<file path="src/rtl/ibuf_sync_filter.sv">
// ---------------------------------------------------------------------------
// ibuf_sync_filter
//
// Receive-side companion to the tri-state output pad buffers. An asynchronous
// pad input is brought into the C domain through a two-flop synchronizer.
// A persistence counter then filters it, so the output O changes only after
// the synchronized level has differed from O for FILTER_LEN consecutive
// edges. Shorter excursions are rejected and counted in GLITCH_CNT, which
// saturates at 255. While the local output driver is on (T = 0), the filter
// is blanked so that the block does not react to its own echo.
//
// Parameters
//   FILTER_LEN : consecutive differing samples required to move O (1..16)
//   INIT       : reset value of the synchronizer flops and of O
//
// Ports
//   C          : clock, rising edge
//   CLR        : asynchronous active-high reset
//   I          : pad input, asynchronous to C
//   T          : 1 = driver off / receive enabled, 0 = driver on / blanked
//   CLR_CNT    : synchronous clear of GLITCH_CNT (wins over an increment)
//   O          : filtered, synchronized level
//   RISE       : one-cycle strobe in the cycle O goes 0->1
//   FALL       : one-cycle strobe in the cycle O goes 1->0
//   GLITCH_CNT : saturating count of rejected glitches
//
// All outputs come straight from flops. No input reaches an output
// combinationally.
// ---------------------------------------------------------------------------
module ibuf_sync_filter #(
  parameter int unsigned FILTER_LEN = 4,
  parameter logic        INIT       = 1'b0
) (
  input  logic       C,
  input  logic       CLR,
  input  logic       I,
  input  logic       T,
  input  logic       CLR_CNT,
  output logic       O,
  output logic       RISE,
  output logic       FALL,
  output logic [7:0] GLITCH_CNT
);

  // The counter only ever needs to reach FILTER_LEN-1. It keeps one bit
  // even for FILTER_LEN = 1, where it simply stays at zero.
  localparam int unsigned   CW       = (FILTER_LEN > 1) ? $clog2(FILTER_LEN) : 1;
  localparam logic [CW-1:0] CNT_LAST = CW'(FILTER_LEN - 1);
  localparam logic [7:0]    GCNT_MAX = 8'hFF;

  // Synchronizer stages. s1_q may go metastable; only s2_q is consumed.
  logic s1_q;
  logic s2_q;

  // Filter state and registered outputs.
  logic          o_q,    o_d;
  logic [CW-1:0] cnt_q,  cnt_d;
  logic          rise_q, rise_d;
  logic          fall_q, fall_d;
  logic [7:0]    gcnt_q, gcnt_d;

  // Set when a partial run ends because s2 fell back to O.
  logic          glitch_hit;

  // -------------------------------------------------------------------------
  // Synchronizer: free-running, independent of T, so that s2 already holds
  // the current pad level when blanking ends.
  // -------------------------------------------------------------------------
  always_ff @(posedge C or posedge CLR) begin
    if (CLR) begin
      s1_q <= INIT;
      s2_q <= INIT;
    end else begin
      s1_q <= I;
      s2_q <= s1_q;
    end
  end

  // -------------------------------------------------------------------------
  // Persistence filter, next state.
  // -------------------------------------------------------------------------
  always_comb begin
    o_d        = o_q;
    cnt_d      = cnt_q;
    rise_d     = 1'b0;
    fall_d     = 1'b0;
    glitch_hit = 1'b0;

    if (T) begin
      if (s2_q == o_q) begin
        // A run that ended early is a glitch. A zero count means that no
        // run was in progress.
        cnt_d      = '0;
        glitch_hit = (cnt_q != '0);
      end else if (cnt_q == CNT_LAST) begin
        // This is the FILTER_LEN-th consecutive differing sample, so the
        // new level is accepted.
        o_d    = s2_q;
        cnt_d  = '0;
        rise_d = s2_q;
        fall_d = ~s2_q;
      end else begin
        cnt_d = cnt_q + 1'b1;
      end
    end else begin
      // Blanked: any partial run is dropped without being counted as a
      // glitch, and O holds its value.
      cnt_d = '0;
    end
  end

  // -------------------------------------------------------------------------
  // Glitch counter, next state. A clear wins over a simultaneous increment.
  // At the maximum the counter holds and never wraps.
  // -------------------------------------------------------------------------
  always_comb begin
    gcnt_d = gcnt_q;
    if (CLR_CNT) begin
      gcnt_d = '0;
    end else if (glitch_hit && (gcnt_q != GCNT_MAX)) begin
      gcnt_d = gcnt_q + 8'd1;
    end
  end

  // -------------------------------------------------------------------------
  // State registers.
  // -------------------------------------------------------------------------
  always_ff @(posedge C or posedge CLR) begin
    if (CLR) begin
      o_q    <= INIT;
      cnt_q  <= '0;
      rise_q <= 1'b0;
      fall_q <= 1'b0;
      gcnt_q <= '0;
    end else begin
      o_q    <= o_d;
      cnt_q  <= cnt_d;
      rise_q <= rise_d;
      fall_q <= fall_d;
      gcnt_q <= gcnt_d;
    end
  end

  assign O          = o_q;
  assign RISE       = rise_q;
  assign FALL       = fall_q;
  assign GLITCH_CNT = gcnt_q;

endmodule

</file>
<file path="config.mk">
export PLATFORM = ihp-sg13g2
export DESIGN_NAME = ibuf_sync_filter
export DESIGN_NICKNAME = d
export VERILOG_FILES = /design/src/rtl/ibuf_sync_filter.sv
export SDC_FILE = /design/constraint.sdc
export NUM_CORES = 1
export LEC_CHECK = 0
export BUFFER_PORTS_ARGS = -buffer_cell sg13g2_buf_2
export CAP_MARGIN = 10
export CORE_AREA = 20 20 83 86
export DETAILED_ROUTE_END_ITERATION = 6
export DIE_AREA = 0 0 103 106
export PLACE_DENSITY_LB_ADDON = 0.08
export SYNTH_ARGS = -nofsm -noshare
export SYNTH_HDL_FRONTEND = slang
export SYNTH_SLANG_ARGS = --single-unit
</file>
<file path="constraint.sdc">
create_clock -name C -period 1.28 [get_ports C]
set_clock_uncertainty 0.1 [all_clocks]
set_input_delay 0.064 -clock C [delete_from_list [all_inputs] [get_ports C]]
set_output_delay 0.064 -clock C [all_outputs]
set_load 0.01 [all_outputs]
</file>
<file path="ihp-sg13g2_excerpts/config.mk">
# Some lines of ihp-sg13g2/config.mk
# The design's config.mk overrides what is set with ?=.
export DONT_USE_CELLS += \
sg13g2_lgcp_1 \
sg13g2_sighold \
sg13g2_slgcp_1 \
sg13g2_dfrbp_2
export MIN_ROUTING_LAYER    ?= Metal2
export MAX_ROUTING_LAYER    ?= Metal5
</file>
<file path="ihp-sg13g2_excerpts/tech.lef">
# Some lines of ihp-sg13g2/lef/sg13g2_tech.lef
LAYER Metal2
  TYPE ROUTING ;
  DIRECTION VERTICAL ;
  PITCH 0.48 ;
  WIDTH 0.20 ;
END Metal2
LAYER Metal3
  TYPE ROUTING ;
  DIRECTION HORIZONTAL ;
  PITCH 0.42 ;
  WIDTH 0.20 ;
END Metal3
LAYER Metal4
  TYPE ROUTING ;
  DIRECTION VERTICAL ;
  PITCH 0.48 ;
  WIDTH 0.20 ;
END Metal4
LAYER Metal5
  TYPE ROUTING ;
  DIRECTION HORIZONTAL ;
  PITCH 0.42 ;
  WIDTH 0.20 ;
END Metal5
# Some lines of ihp-sg13g2/lef/sg13g2_stdcell.lef
SITE CoreSite
  CLASS CORE ;
  SIZE 0.48 BY 3.78 ;
END CoreSite
</file>
<file path="ihp-sg13g2_excerpts/setRC.tcl">
# Some lines of ihp-sg13g2/setRC.tcl
# Resistance in kohm and capacitance in pF, per um of wire. Final timing uses extracted values instead.
set_layer_rc -layer Metal2 -resistance 2.53519E-03 -capacitance 1.69121E-04
set_layer_rc -layer Metal3 -resistance 1.54329E-03 -capacitance 1.82832E-04
set_layer_rc -layer Metal4 -resistance 6.31424E-04 -capacitance 1.66454E-04
set_layer_rc -layer Metal5 -resistance 6.84051E-04 -capacitance 8.57431E-05
set_wire_rc -signal -resistance 2.07259E-03 -capacitance 1.73072E-04
set_wire_rc -clock -resistance 2.48603E-03 -capacitance 1.44812E-04
</file>
<file path="ihp-sg13g2_excerpts/cells.lib">
/* An excerpt, not the whole library; the values are those that the flow read. It holds, for a
   selection of cell families, the type with the most instances after synthesis of run 1. It also
   covers part of the worst setup path after synthesis of run 1. Some of that path's arcs have their
   delay table, with only the index points near the path's slews and loads. The other tables are
   samples, cut to their first index points. Other cells, attributes and tables are omitted. */
/* ihp-sg13g2/lib/sg13g2_stdcell_typ_1p20V_25C.lib */
library (sg13g2_stdcell_typ_1p20V_25C) {
  delay_model : table_lookup;
  capacitive_load_unit (1,pf);
  leakage_power_unit : "1pW";
  time_unit : "1ns";
  voltage_unit : "1V";
  input_threshold_pct_fall : 50;
  input_threshold_pct_rise : 50;
  nom_temperature : 25;
  nom_voltage : 1.2;
  output_threshold_pct_fall : 50;
  output_threshold_pct_rise : 50;
  slew_lower_threshold_pct_fall : 20;
  slew_lower_threshold_pct_rise : 20;
  slew_upper_threshold_pct_fall : 80;
  slew_upper_threshold_pct_rise : 80;
  operating_conditions (sg13g2_stdcell_typ_1p20V_25C) {
    process : 1;
    temperature : 25;
    voltage : 1.2;
  }
  power_lut_template (POWER_7x7ds1) {
    variable_1 : input_transition_time;
    variable_2 : total_output_net_capacitance;
  }
  lu_table_template (TIMING_DELAY_7x7ds1) {
    variable_1 : input_net_transition;
    variable_2 : total_output_net_capacitance;
  }
  power_lut_template (passive_POWER_7x1ds1) {
    variable_1 : input_transition_time;
  }
  cell (sg13g2_a21oi_1) {
    area : 9.072;
    cell_leakage_power : 114.477;
    pin (Y) {
      direction : "output";
      function : "!((A1*A2)+B1)";
    }
    pin (A1) {
      direction : "input";
      capacitance : 0.00301392;
    }
    pin (A2) {
      direction : "input";
      capacitance : 0.00304949;
    }
    pin (B1) {
      direction : "input";
      capacitance : 0.00287829;
    }
  }
  cell (sg13g2_buf_8) {
    area : 23.5872;
    pin (X) {
      direction : "output";
      function : "A";
      timing () {
        related_pin : "A";
        timing_sense : positive_unate;
        timing_type : combinational;
        cell_rise (TIMING_DELAY_7x7ds1) {
          index_1 ("0.0186, 0.0966, 0.174");
          index_2 ("0.001, 0.1872");
          values ( \
            "0.0558704, 0.128711", \
            "0.0936785, 0.167695", \
            "0.118276, 0.194256" \
          );
        }
      }
    }
    pin (A) {
      direction : "input";
      capacitance : 0.00856578;
    }
  }
  cell (sg13g2_dfrbpq_1) {
    area : 48.9888;
    cell_leakage_power : 510.516;
    pin (Q) {
      direction : "output";
      function : "IQ";
      timing () {
        related_pin : "CLK";
        timing_sense : non_unate;
        timing_type : rising_edge;
        cell_rise (TIMING_DELAY_7x7ds1) {
          index_1 ("0.0186, 0.0966");
          index_2 ("0.0234, 0.039, 0.0648");
          values ( \
            "0.221556, 0.264872, 0.336742", \
            "0.259702, 0.303134, 0.374646" \
          );
        }
      }
    }
    pin (CLK) {
      direction : "input";
      capacitance : 0.00276968;
      internal_power () {
        rise_power (passive_POWER_7x1ds1) {
          index_1 ("0.0186, 0.0966, 0.174");
          values ( \
            "0.0110468, 0.0106605, 0.0106869" \
          );
        }
      }
    }
    pin (D) {
      direction : "input";
      capacitance : 0.00141962;
    }
    pin (RESET_B) {
      direction : "input";
      capacitance : 0.00508666;
    }
    ff (IQ,IQN) {
      clear : "RESET_B'";
      clocked_on : "CLK";
      next_state : "D";
    }
  }
  cell (sg13g2_nand3_1) {
    area : 9.072;
    pin (Y) {
      direction : "output";
      function : "!(A*B*C)";
      timing () {
        related_pin : "B";
        timing_sense : negative_unate;
        timing_type : combinational;
        cell_fall (TIMING_DELAY_7x7ds1) {
          index_1 ("0.0186, 0.0966, 0.174");
          index_2 ("0.001, 0.0234");
          values ( \
            "0.0533148, 0.188643", \
            "0.0793009, 0.223065", \
            "0.0964369, 0.254611" \
          );
        }
      }
    }
    pin (A) {
      direction : "input";
      capacitance : 0.00287977;
    }
    pin (B) {
      direction : "input";
      capacitance : 0.00300949;
    }
    pin (C) {
      direction : "input";
      capacitance : 0.00297917;
    }
  }
  cell (sg13g2_nor3_1) {
    area : 9.072;
    cell_leakage_power : 95.0841;
    pin (Y) {
      direction : "output";
      function : "!(A+B+C)";
      internal_power () {
        related_pin : "C";
        rise_power (POWER_7x7ds1) {
          index_1 ("0.0186, 0.0966");
          index_2 ("0.001, 0.0234, 0.039");
          values ( \
            "0.00333837, 0.00370559, 0.00369836", \
            "0.00318666, 0.00346449, 0.00348144" \
          );
        }
      }
    }
    pin (A) {
      direction : "input";
      capacitance : 0.00301098;
    }
    pin (B) {
      direction : "input";
      capacitance : 0.00302226;
    }
    pin (C) {
      direction : "input";
      capacitance : 0.00289876;
    }
  }
  cell (sg13g2_xor2_1) {
    area : 14.5152;
    pin (X) {
      direction : "output";
      function : "(A^B)";
      timing () {
        related_pin : "B";
        timing_sense : non_unate;
        timing_type : combinational;
        cell_fall (TIMING_DELAY_7x7ds1) {
          index_1 ("0.0966, 0.174");
          index_2 ("0.001, 0.0234");
          values ( \
            "0.0684126, 0.17613", \
            "0.0867431, 0.213214" \
          );
        }
      }
    }
    pin (A) {
      direction : "input";
      capacitance : 0.00574527;
    }
    pin (B) {
      direction : "input";
      capacitance : 0.00513561;
    }
  }
}
</file>
* Yosys cells after proc, flatten, opt, wreduce, memory -nomap -nowiden *
Cells that the tools add are included.

cells by class
  $add $sub $neg = 2
  eq/ne operators = 3
  multiplexer cells = 13
  bitwise operators = 2
  reductions and logical operators = 4

operators with widths
  cell                                                           count
  8-bit 2-to-1 mux                                               2
  8-bit by 1-bit adder with 8-bit output, second input constant  1
  1-bit 2-to-1 mux                                               8
  8-bit != test, second input constant                           1
  2-bit 2-to-1 mux                                               3
  2-bit nonzero test                                             2
  3-bit AND reduction                                            1
  2-bit by 1-bit adder with 2-bit output, second input constant  1
  2-bit == test, second input constant                           1
  1-bit NOT                                                      2
  1-bit == test                                                  1
  1-bit logical AND                                              1

storage, ports and cells
  flip-flop bits (word level) = 15
  output and inout bits = 11

* Longest topological paths before layout *
Gate-level depths: netlist of run 1.

  depth after elaboration = 6
  mapped depth = 5

* Least setup slack after synthesis of run 1 *
OpenSTA, ideal clock, no wires.

  path kind = register -> register
  start = register o_q (netlist: O)
  end = register gcnt_q[5] (netlist: GLITCH_CNT[5])
  data arrival time = 0.767 ns
  required time = 1.042 ns
  path slack = 0.275 ns
  stages on the path, launching flop included = 6
  buffers on the path = 1
  cells stage by stage = dfrbpq_1 xor2_1 nor3_2 buf_8 nand3_1 a221oi_1

on the way
  longest elaborated chain between the ends = 5

ends and longest elaborated chain
  element                              line  text
  from (decl)                          56    logic o_q, o_d;
  from (signal assigned)               130   o_q <= INIT;
  from (signal assigned)               136   o_q <= o_d;
  1-bit == test                        90    if (s2_q == o_q) begin
  1-bit 2-to-1 mux                     90
  1-bit 2-to-1 mux                     89    if (T) begin
  1-bit logical AND                    120   end else if (glitch_hit && (gcnt_q != GCNT_MAX)) begin
  2-bit nonzero test (no source line)  -
  to (signal assigned)                 140   gcnt_q <= gcnt_d;
  to (decl)                            60    logic [7:0] gcnt_q, gcnt_d;

No other way between the ends.
A chain may end at the register's enable or synchronous reset.

* Worst setup path in the final report of run 1 *
  start = input port T
  end = register gcnt_q[6] (netlist: GLITCH_CNT[6])

on the way
  longest elaborated chain between the ends = 3

ends and longest elaborated chain
  element                              line  text
  from (decl)                          37    input logic T,
  1-bit 2-to-1 mux                     89
  1-bit logical AND                    120
  2-bit nonzero test (no source line)  -

No other way between the ends.

* Use of the excerpt's cells after synthesis of run 1 *
instances and area
  cell              count  area of all instances (µm²)
  dfrbpq_1          15     734.8
  nor3_1            7      63.5
  a21oi_1           6      54.4
  nand3_1           5      45.4
  buf_8             1      23.6
  xor2_1            1      14.5
  other types (12)  29     284.9
  total             64     1221.1

* Worst setup path after synthesis of run 1, arc by arc *
OpenSTA, ideal clock, no wires.

launch
  path kind = register -> register
  clock arrival at the launching flip-flop = 0.0000 ns

arc by arc
  cell      timing arc  transitions   slew at the input (ns)  load capacitance (pF)  cell delay (ns)
  dfrbpq_1  CLK -> Q    rise -> rise  0.0000                  0.0241                 0.2143
  xor2_1    B -> X      rise -> fall  0.1058                  0.0115                 0.1219
  nor3_2    B -> Y      fall -> rise  0.0970                  0.0112                 0.1361
  buf_8     A -> X      rise -> rise  0.1120                  0.0294                 0.1099
  nand3_1   B -> Y      rise -> fall  0.0322                  0.0029                 0.0697
  a221oi_1  B1 -> Y     fall -> rise  0.0641                  0.0014                 0.1147

at the end point
  data arrival time = 0.7667 ns
  required time = 1.0420 ns
  path slack = 0.2754 ns

==> impl_metrics.tcl, run 1 <==
set metrics [dict create \
    rsz0062_at_grt "no" \
    clock_latency_ns 0.18 \
    critPathSlowestCell "dlygate4sd3_1" \
    grt_pass1_wl_mm 3.61 \
    peakVddDrop_mv 1.57 \
    netlist_area_sq_mm 0.00122 \
    fin_area_sq_mm 0.00147 \
    dpl-instance-area_sq_mm 0.00137 \
    path_clk_slew_ns 0.05 \
    yosys.area_share.xor_xnor_pct 2.38 \
    synth_comb_area_leader "simple AND/OR/NAND/NOR gates" \
    final_max_slew_viol_count 0 \
    cts_setup_buffers 0 \
    finalSetupTns_ns 0 \
    clk_path_buf_depth 2 \
    vias 548 \
    drv_fanout 0 \
    gp_congestion 0.473 \
    path_class "in -> reg" \
    root_buffer "buf_2" \
    crit_buf_inv 3 \
    ys_types 18 \
    nFillCells 250 \
    netlist_instances 64 \
    synthMuxAreaShare_pct 1.49 \
    fin_nets 97 \
    worst_slew_pin_slew_ns 0.220 \
    clock.fmax_ghz 0.860 \
    avgSynthCellArea_sq_um 19.1 \
    layout_commonest_cell "buf_2" \
    critPathCaptureType "flip-flop" \
    grt_pass1_vias 580 \
    synth.yosys.seq_area_share_pct 60.2 \
    first_iter_violations 7 \
    period_needed_ns 1.16 \
    synth-compound-area-share_pct 7.13 \
    powerDensity_mw_per_mm2 622 \
    via_per_inst 6.02 \
    start_util_pct 32.4 \
    dp.final_hpwl_mm 1.61 \
    dieArea_sq_mm 0.0109 \
    power_leakage_nw 149 \
    critPathRequiredTime_ns 1.25 \
    htreeDepth 2 \
    critPathLaunchType "input port" \
    pin_count 16 \
    finalHoldViolations 0 \
    port_buffers 15 \
    cts_tree "built" \
    relSlewSlack_pct 91.2 \
    grt_usage_pct 3.22 \
    worstPathCellList "dlygate4sd3_1, buf_2, o21ai_1, nor3_2, buf_2, and4_1, nor3_1" \
    slowest_delay_ns 0.34 \
    final_cell_mix "buf_2 (22), dfrbpq_1 (15), inv_1 (7), nor3_1 (7), a21oi_1 (6)" \
    tap_cells 0 \
    rows 16 \
    yosys_warnings 1 \
    wire_per_inst_um 24.8 \
    diodes 0 \
    setup_viol 0 \
    die_w_um 103 \
    ys_seq_elements 15 \
    cts_sinks 15 \
    antenna_left 0 \
    drive_above_1_share_pct 25.3 \
    first_pass_iters 4 \
    core_area_sq_mm 0.00377 \
    syn2layout_area_growth_pct 20.1 \
    grt_max_degree 9 \
    synth_nets 69 \
    drv_cap 0 \
    synth-simple-area-share_pct 24.2 \
    worstPathArrival_ns 1.13 \
    grt_antenna_before_repair 0 \
    grt_overflow 0 \
    min_path_type "reg -> reg" \
    cp_max_fo 7 \
    die_y_um 106 \
    drcViolationCount 0 \
    cts_buffers 5 \
    wl_mm 2.25 \
    status "completed" \
    crit_top_cell "buf_2" \
    crit_family "buffers and inverters" \
    fin_crit_sh_pct 90.9 \
]
final timing paths:
path / start / slack [ns] / depth (start not counted) / end
worst max register to register: O / 0.14 / 5 / GLITCH_CNT[6]
worst min register to register: s1_q / 0.1 / 0 / s2_q
max in group asynchronous: CLR / 0.71 / 3 / RISE
worst min-delay path: s1_q / 0.1 / 0 / s2_q
min in group asynchronous: CLR / 0.16 / 2 / GLITCH_CNT[0]
worst max-delay path: T / 0.12 / 7 / GLITCH_CNT[6]
Yosys cell counts (all sizes together):
library cell	count	area, sq um
and3	1	12.7
nand2	3	21.8
and4	4	58.1
nand4	2	21.8
mux2	1	18.1
nor2	4	29.0
nand3	5	45.4
buf	1	23.6
a221oi	1	14.5
a21oi	6	54.4
and2	3	27.2
inv	6	32.7
xor2	1	14.5
xnor2	1	14.5
dfrbpq	15	735
o21ai	2	18.1
nor3	8	79.8
through the flow:
stage	utilization (%)	power [mW]	hold slack, ns	setup WS (ns)	instances
after global routing	38.8	0.946	0.108	0.0522	91
after CTS	38.8	0.923	0.0995	0.120	91
final	38.8	0.912	0.0985	0.117	91
after global placement	36.2	0.729	0.0557	0.179	82
after detailed placement	36.2	0.730	0.0554	0.130	82
after floorplan	-	0.706	-0.00377	0.275	64
routing by layer:
layer | global-route usage [%] | part of all wire, % | up-vias | routed length (um)
Metal1 | - | - | 292 | -
Metal2 | 7.77 | 54 | 250 | 1220
Metal3 | 5.43 | 45 | 6 | 1010
Metal4 | 0 | 0.80 | 0 | 18
Metal5 | 0 | 0 | - | 0
power breakdown:
part           switching (mW)  internal, mW  total [mW]
Combinational          0.0282        0.0266      0.0548
Clock                   0.108        0.0796       0.188
Sequential             0.0129         0.656       0.669
flip-flops by register name, indices dropped and copies added (netlist names):
name        cells
GLITCH_CNT      8
cnt_q           2
FALL            1
O               1
RISE            1
s1_q            1
s2_q            1
kinds of logic after synthesis:
kind of cell              count (synthesis)
buffers and inverters                     7
DFF                                      15
AOI/OAI and AO/OA                         9
and+or+nand+nor                          30
xor gates and xnor gates                  2
muxes                                     1
what timing repair did:
action                    CTS  global route
hold endpoints to repair   12             0
gates resized for setup     0             0
hold buffers                3             0
area by class of cell:
cell class,count,area [sq um],share of cell area (%)
inverters,6,32.7,2.23
flip-flops and latches,15,735,50.1
multi-input cells,42,430,29.3
repair buffers,22,218,14.9
clock buffers,5,45.4,3.09
clock inverters,1,5.44,0.371
worst register-to-register path, delay by kind of cell (launching register included):
family                 cells  stage delay, ns
AND/OR/NAND/NOR            3            0.41
flip-flops                 1            0.23
buffers and inverters      1            0.16
XOR/XNOR                   1            0.13
Note: power is estimated with default switching activity, not from simulation.
==> inputs of run 2 (changes only) <==
- PLACE_DENSITY_LB_ADDON: 0.08 -> 0.3
==> run 2 against run 1 <==
Net effect: global-route usage fell by 0.31 points; non-clock buffer count did not move; final area fell by 0.12%; wire length decreased by 11%; register-to-register slack got worse by 0.03 ns; highest routed layer unchanged.
==> impl_metrics.tcl, run 2 (same netlist as run 1, synthesis figures left out) <==
set metrics [dict create \
    fin_crit_sh_pct 93.5 \
    root_buffer "buf_2" \
    grt_max_degree 9 \
    core_area_sq_mm 0.00377 \
    dieArea_sq_mm 0.0109 \
    path_clk_slew_ns 0.05 \
    pin_count 16 \
    place_ws_ns 0.121 \
    peakVddDrop_mv 3.77 \
    port_buffers 15 \
    drive_above_1_share_pct 24.2 \
    fin_hold_ws_ns 0.0996 \
    via_per_inst 5.97 \
    htreeDepth 2 \
    period_needed_ns 1.20 \
    startpoint "T" \
    path_class "in -> reg" \
    die_w_um 103 \
    fin_nets 97 \
    grt_antenna_before_repair 0 \
    die_y_um 106 \
    layout_setup_ws_ns 0.0826 \
    drcViolationCount 0 \
    worst_slew_pin_slew_ns 0.212 \
    cts_sinks 15 \
    largest_reg_flops 8 \
    finalSetupTns_ns 0 \
    switchingPower_uw 144 \
    rows 16 \
    antenna_left 0 \
    grt_usage_pct 2.91 \
    clk_path_buf_depth 2 \
    vias 543 \
    final_cell_mix "buf_2 (21), dfrbpq_1 (15), inv_1 (7), nor3_1 (7), a21oi_1 (6)" \
    powerDensity_mw_per_mm2 619 \
    grt_overflow 0 \
    dpl-instance-area_sq_mm 0.00136 \
    layout_commonest_cell "buf_2" \
    clock_latency_ns 0.18 \
    min_path_type "reg -> reg" \
    fin_area_sq_mm 0.00146 \
    first_pass_iters 4 \
    hp-start "s1_q" \
    finalHoldViolations 0 \
    pwr-share-comb_pct 6.1 \
    start_util_pct 32.4 \
    clock.fmax_ghz 0.835 \
    critPathRequiredTime_ns 1.24 \
    syn2layout_area_growth_pct 19.9 \
    wire_per_inst_um 22.1 \
    relSlewSlack_pct 91.6 \
    grt_pass1_wl_mm 3.20 \
    numPlacedInstances 82 \
    worstPathArrival_ns 1.16 \
    setup_viol 0 \
    swShare_pct 15.9 \
    nFillCells 241 \
    rsz0062_at_grt "no" \
    dp.final_hpwl_mm 1.52 \
    tap_cells 0 \
    seq_power_share_pct 73.8 \
    power_leakage_nw 150 \
    drv_fanout 0 \
    status "completed" \
    cp_max_fo 7 \
    critPathLaunchType "input port" \
    drv_cap 0 \
    wl_mm 2.01 \
    r2r_start "O" \
    clock_power_share_pct 20.1 \
    cts_buffers 5 \
    internal_power_uw 763 \
    critPathCaptureType "flip-flop" \
    cts_tree "built" \
    gp_congestion 0.476 \
    grt_pass1_vias 515 \
    stdcell_count 91 \
    diodes 0 \
    first_iter_violations 42 \
    final_max_slew_viol_count 0 \
]
==> run 2: changes by cell type in the layout (fill, tap and decap cells not counted) <==
cell / delta
buf_1: +1
buf_2: -1
==> run 2: critical path, stage by stage <==
cell and delay (ns):
dlygate4sd3_1 0.34, buf_2 0.08, o21ai_1 0.08, nor3_2 0.22, buf_1 0.16, and4_1 0.17
nor3_1 0.04
==> run 2: final timing paths <==
path	to	slack [ns]	cells past startpoint
max reg2reg	GLITCH_CNT[6]	0.11	5
max in group asynchronous	GLITCH_CNT[6]	0.72	3
min	s2_q	0.1	0
max	GLITCH_CNT[6]	0.08	7
min in group asynchronous	s1_q	0.15	2
min reg2reg	s2_q	0.1	0
==> run 2: cell type report <==
class / instances / area [sq um] / share of cell area (%)
inverters: 6 / 32.7 / 2.23
flip-flops and latches: 15 / 735 / 50.2
repair buffers: 22 / 216 / 14.7
clock inverters: 1 / 5.44 / 0.372
multi-input cells: 42 / 430 / 29.4
clock buffers: 5 / 45.4 / 3.10
==> run 2: timing repair <==
item | 4_1_cts | 5_1_grt
setup buffers | 0 | 0
resized for setup | 0 | 0
hold buffers | 3 | 0
endpoints found under the hold margin | 11 | 0
==> run 2: power groups by stage <==
| stage | clock network [mW] | registers, mW | logic, mW |
|---|---|---|---|
| 2_1_floorplan | 0 | 0.679 | 0.0278 |
| 3_3_place_gp | 0 | 0.678 | 0.0496 |
| 3_5_place_dp | 0 | 0.679 | 0.0502 |
| 4_1_cts | 0.189 | 0.669 | 0.0566 |
| 5_1_grt | 0.212 | 0.671 | 0.0629 |
| 6_report | 0.182 | 0.670 | 0.0552 |
==> run 2: layer usage <==
metal,part of all wire (%),GRT usage (%),wire length [um],vias up
Metal1,-,-,-,291
Metal2,54,8.32,1090,239
Metal3,43,3.98,858,13
Metal4,3.2,0,65,0
Metal5,0,0,0,-
==> run 2: through the flow <==
stage / total power [mW] / utilization (%)
after floorplan: 0.706 / -
after global placement: 0.727 / 36.2
after detailed placement: 0.729 / 36.2
after CTS: 0.915 / 38.8
after global routing: 0.946 / 38.8
final: 0.907 / 38.8
==> inputs of run 3 (changes only) <==
- BUFFER_PORTS_ARGS: -buffer_cell sg13g2_buf_2 -> unset
- DONT_BUFFER_PORTS: unset -> 1
- RECOVER_POWER: unset -> 100
==> run 3 against run 2 <==
Net effect: sequential share of layout area increased by 3.1 points; global-route usage about the same; largest power group unchanged; die area is the same; final cell count fell by 9.9%; first-iteration DRC count shrank 36%; power down 0.43%; critical endpoint unchanged; non-clock buffer count fell by 9; wire length grew 2.9%; setup slack better by 0.040 ns.
==> impl_metrics.tcl, run 3 (same netlist as run 1, synthesis figures left out) <==
set metrics [dict create \
    drv_cap 0 \
    rsz0062_at_grt "no" \
    cts_resized 0 \
    pin_count 16 \
    min_path_type "in -> reg" \
    path_depth 5 \
    grt_max_degree 9 \
    drcViolationCount 0 \
    clock_latency_ns 0.19 \
    rows 16 \
    finalHoldViolations 0 \
    htreeDepth 2 \
    cts_tree "built" \
    dp.final_hpwl_mm 1.53 \
    die_y_um 106 \
    grt_antenna_before_repair 0 \
    cts_sinks 15 \
    path_clk_slew_ns 0.05 \
    grt_overflow 0 \
    worst_slew_pin_slew_ns 0.218 \
    via_per_inst 6.48 \
    grt_pass1_vias 517 \
    tap_cells 0 \
    critPathSlowestCell "nor3_2" \
    syn2layout_area_growth_pct 12.9 \
    layout_commonest_cell "dfrbpq_1" \
    wl_metal3_um 856 \
    place_ws_ns 0.157 \
    period_needed_ns 1.16 \
    finalSetupTns_ns 0 \
    grt_usage_pct 2.94 \
    status "completed" \
    final_core_util_pct 36.5 \
    nFillCells 245 \
    drive_above_1_share_pct 7.32 \
    port_buffers 0 \
    fin_hold_ws_ns 0.0388 \
    p_total_uw 903 \
    cts_buffers 5 \
    crit_buf_inv 1 \
    whs_path_depth 4 \
    reg2regPathDepth 5 \
    setup_viol 0 \
    first_iter_violations 27 \
    clock.fmax_ghz 0.864 \
    critPathLaunchType "flip-flop" \
    diodes 0 \
    root_buffer "buf_2" \
    critPathCaptureType "flip-flop" \
    die_w_um 103 \
    relSlewSlack_pct 91.3 \
    peakVddDrop_mv 3.04 \
    vias 531 \
    fin_crit_sh_pct 90.4 \
    wl_metal4_um 22 \
    critPathRequiredTime_ns 1.24 \
    dieArea_sq_mm 0.0109 \
    layout_setup_ws_ns 0.123 \
    antenna_left 0 \
    largest_reg_flops 8 \
    path_class "reg -> reg" \
    wl_metal2_mm 1.19 \
    gp_congestion 0.473 \
    wl_mm 2.07 \
    worstPathCellList "xor2_1, nor3_2, buf_1, and4_1, nor3_1" \
    final_max_slew_viol_count 0 \
    slowest_delay_ns 0.22 \
    final_cell_mix "dfrbpq_1 (15), buf_1 (9), inv_1 (7), nor3_1 (7), a21oi_1 (6)" \
    grt_pass1_wl_mm 3.28 \
    wire_per_inst_um 25.3 \
    worstPathArrival_ns 1.12 \
    drv_fanout 0 \
    fin_nets 88 \
    core_area_sq_mm 0.00377 \
    cp_max_fo 7 \
    powerDensity_mw_per_mm2 655 \
    start_util_pct 32.4 \
    clk_path_buf_depth 2 \
    first_pass_iters 4 \
    power_leakage_nw 153 \
    crit_family "simple AND/OR/NAND/NOR gates" \
]
-- run 3: changes by cell type in the layout (fill, tap and decap cells not counted), sizes merged --
cell and change:
buf -10, dlygate4sd3 +1
-- run 3: power breakdown --
part	internal, mW	total [mW]	switching (mW)
Sequential	0.657	0.668	0.0113
Clock	0.0794	0.184	0.104
Combinational	0.0227	0.0510	0.0283
Total	0.759	0.903	0.144
-- run 3: area by class of cell --
type	instances	area (sq um)	share of cell area [%]
flip-flops and latches	15	735	53.3
clock inverters	1	5.44	0.395
repair buffers	13	131	9.47
multi-input cells	42	430	31.2
inverters	6	32.7	2.37
clock buffers	5	45.4	3.29
-- run 3: path summary, 6_finish.rpt --
check                      from            end  slack, ns
max                        s2_q  GLITCH_CNT[6]       0.12
min                           T  GLITCH_CNT[0]       0.04
max reg2reg                s2_q  GLITCH_CNT[6]       0.12
min reg2reg                s1_q           s2_q       0.10
max in group asynchronous   CLR  GLITCH_CNT[6]       0.47
min in group asynchronous   CLR       cnt_q[0]       0.36
-- run 3: routing by layer --
| layer | track usage [%] | vias up | part of all wire, % |
|---|---|---|---|
| Metal5 | 0 | - | 0 |
| Metal4 | 0 | 0 | 1.1 |
| Metal3 | 3.98 | 8 | 41 |
| Metal2 | 8.46 | 249 | 58 |
| Metal1 | - | 274 | - |
-- run 3: worst register-to-register path: cells and delay by family (launching register included) --
kind | cells | stage delay, ns
simple gates | 3 | 0.43
buf+inv | 1 | 0.16
xor+xnor | 1 | 0.14
flops | 1 | 0.21
-- run 3: timing repair --
item | in CTS | in global routing
setup buffers | 0 | 0
hold buffers | 4 | 0
hold endpoints to repair | 17 | 0
-- run 3: through the flow --
step                cells  area [sq um]
floorplan              64          1220
global placement       72          1260
detailed placement     72          1260
CTS                    82          1380
global route           82          1380
finish                 82          1380
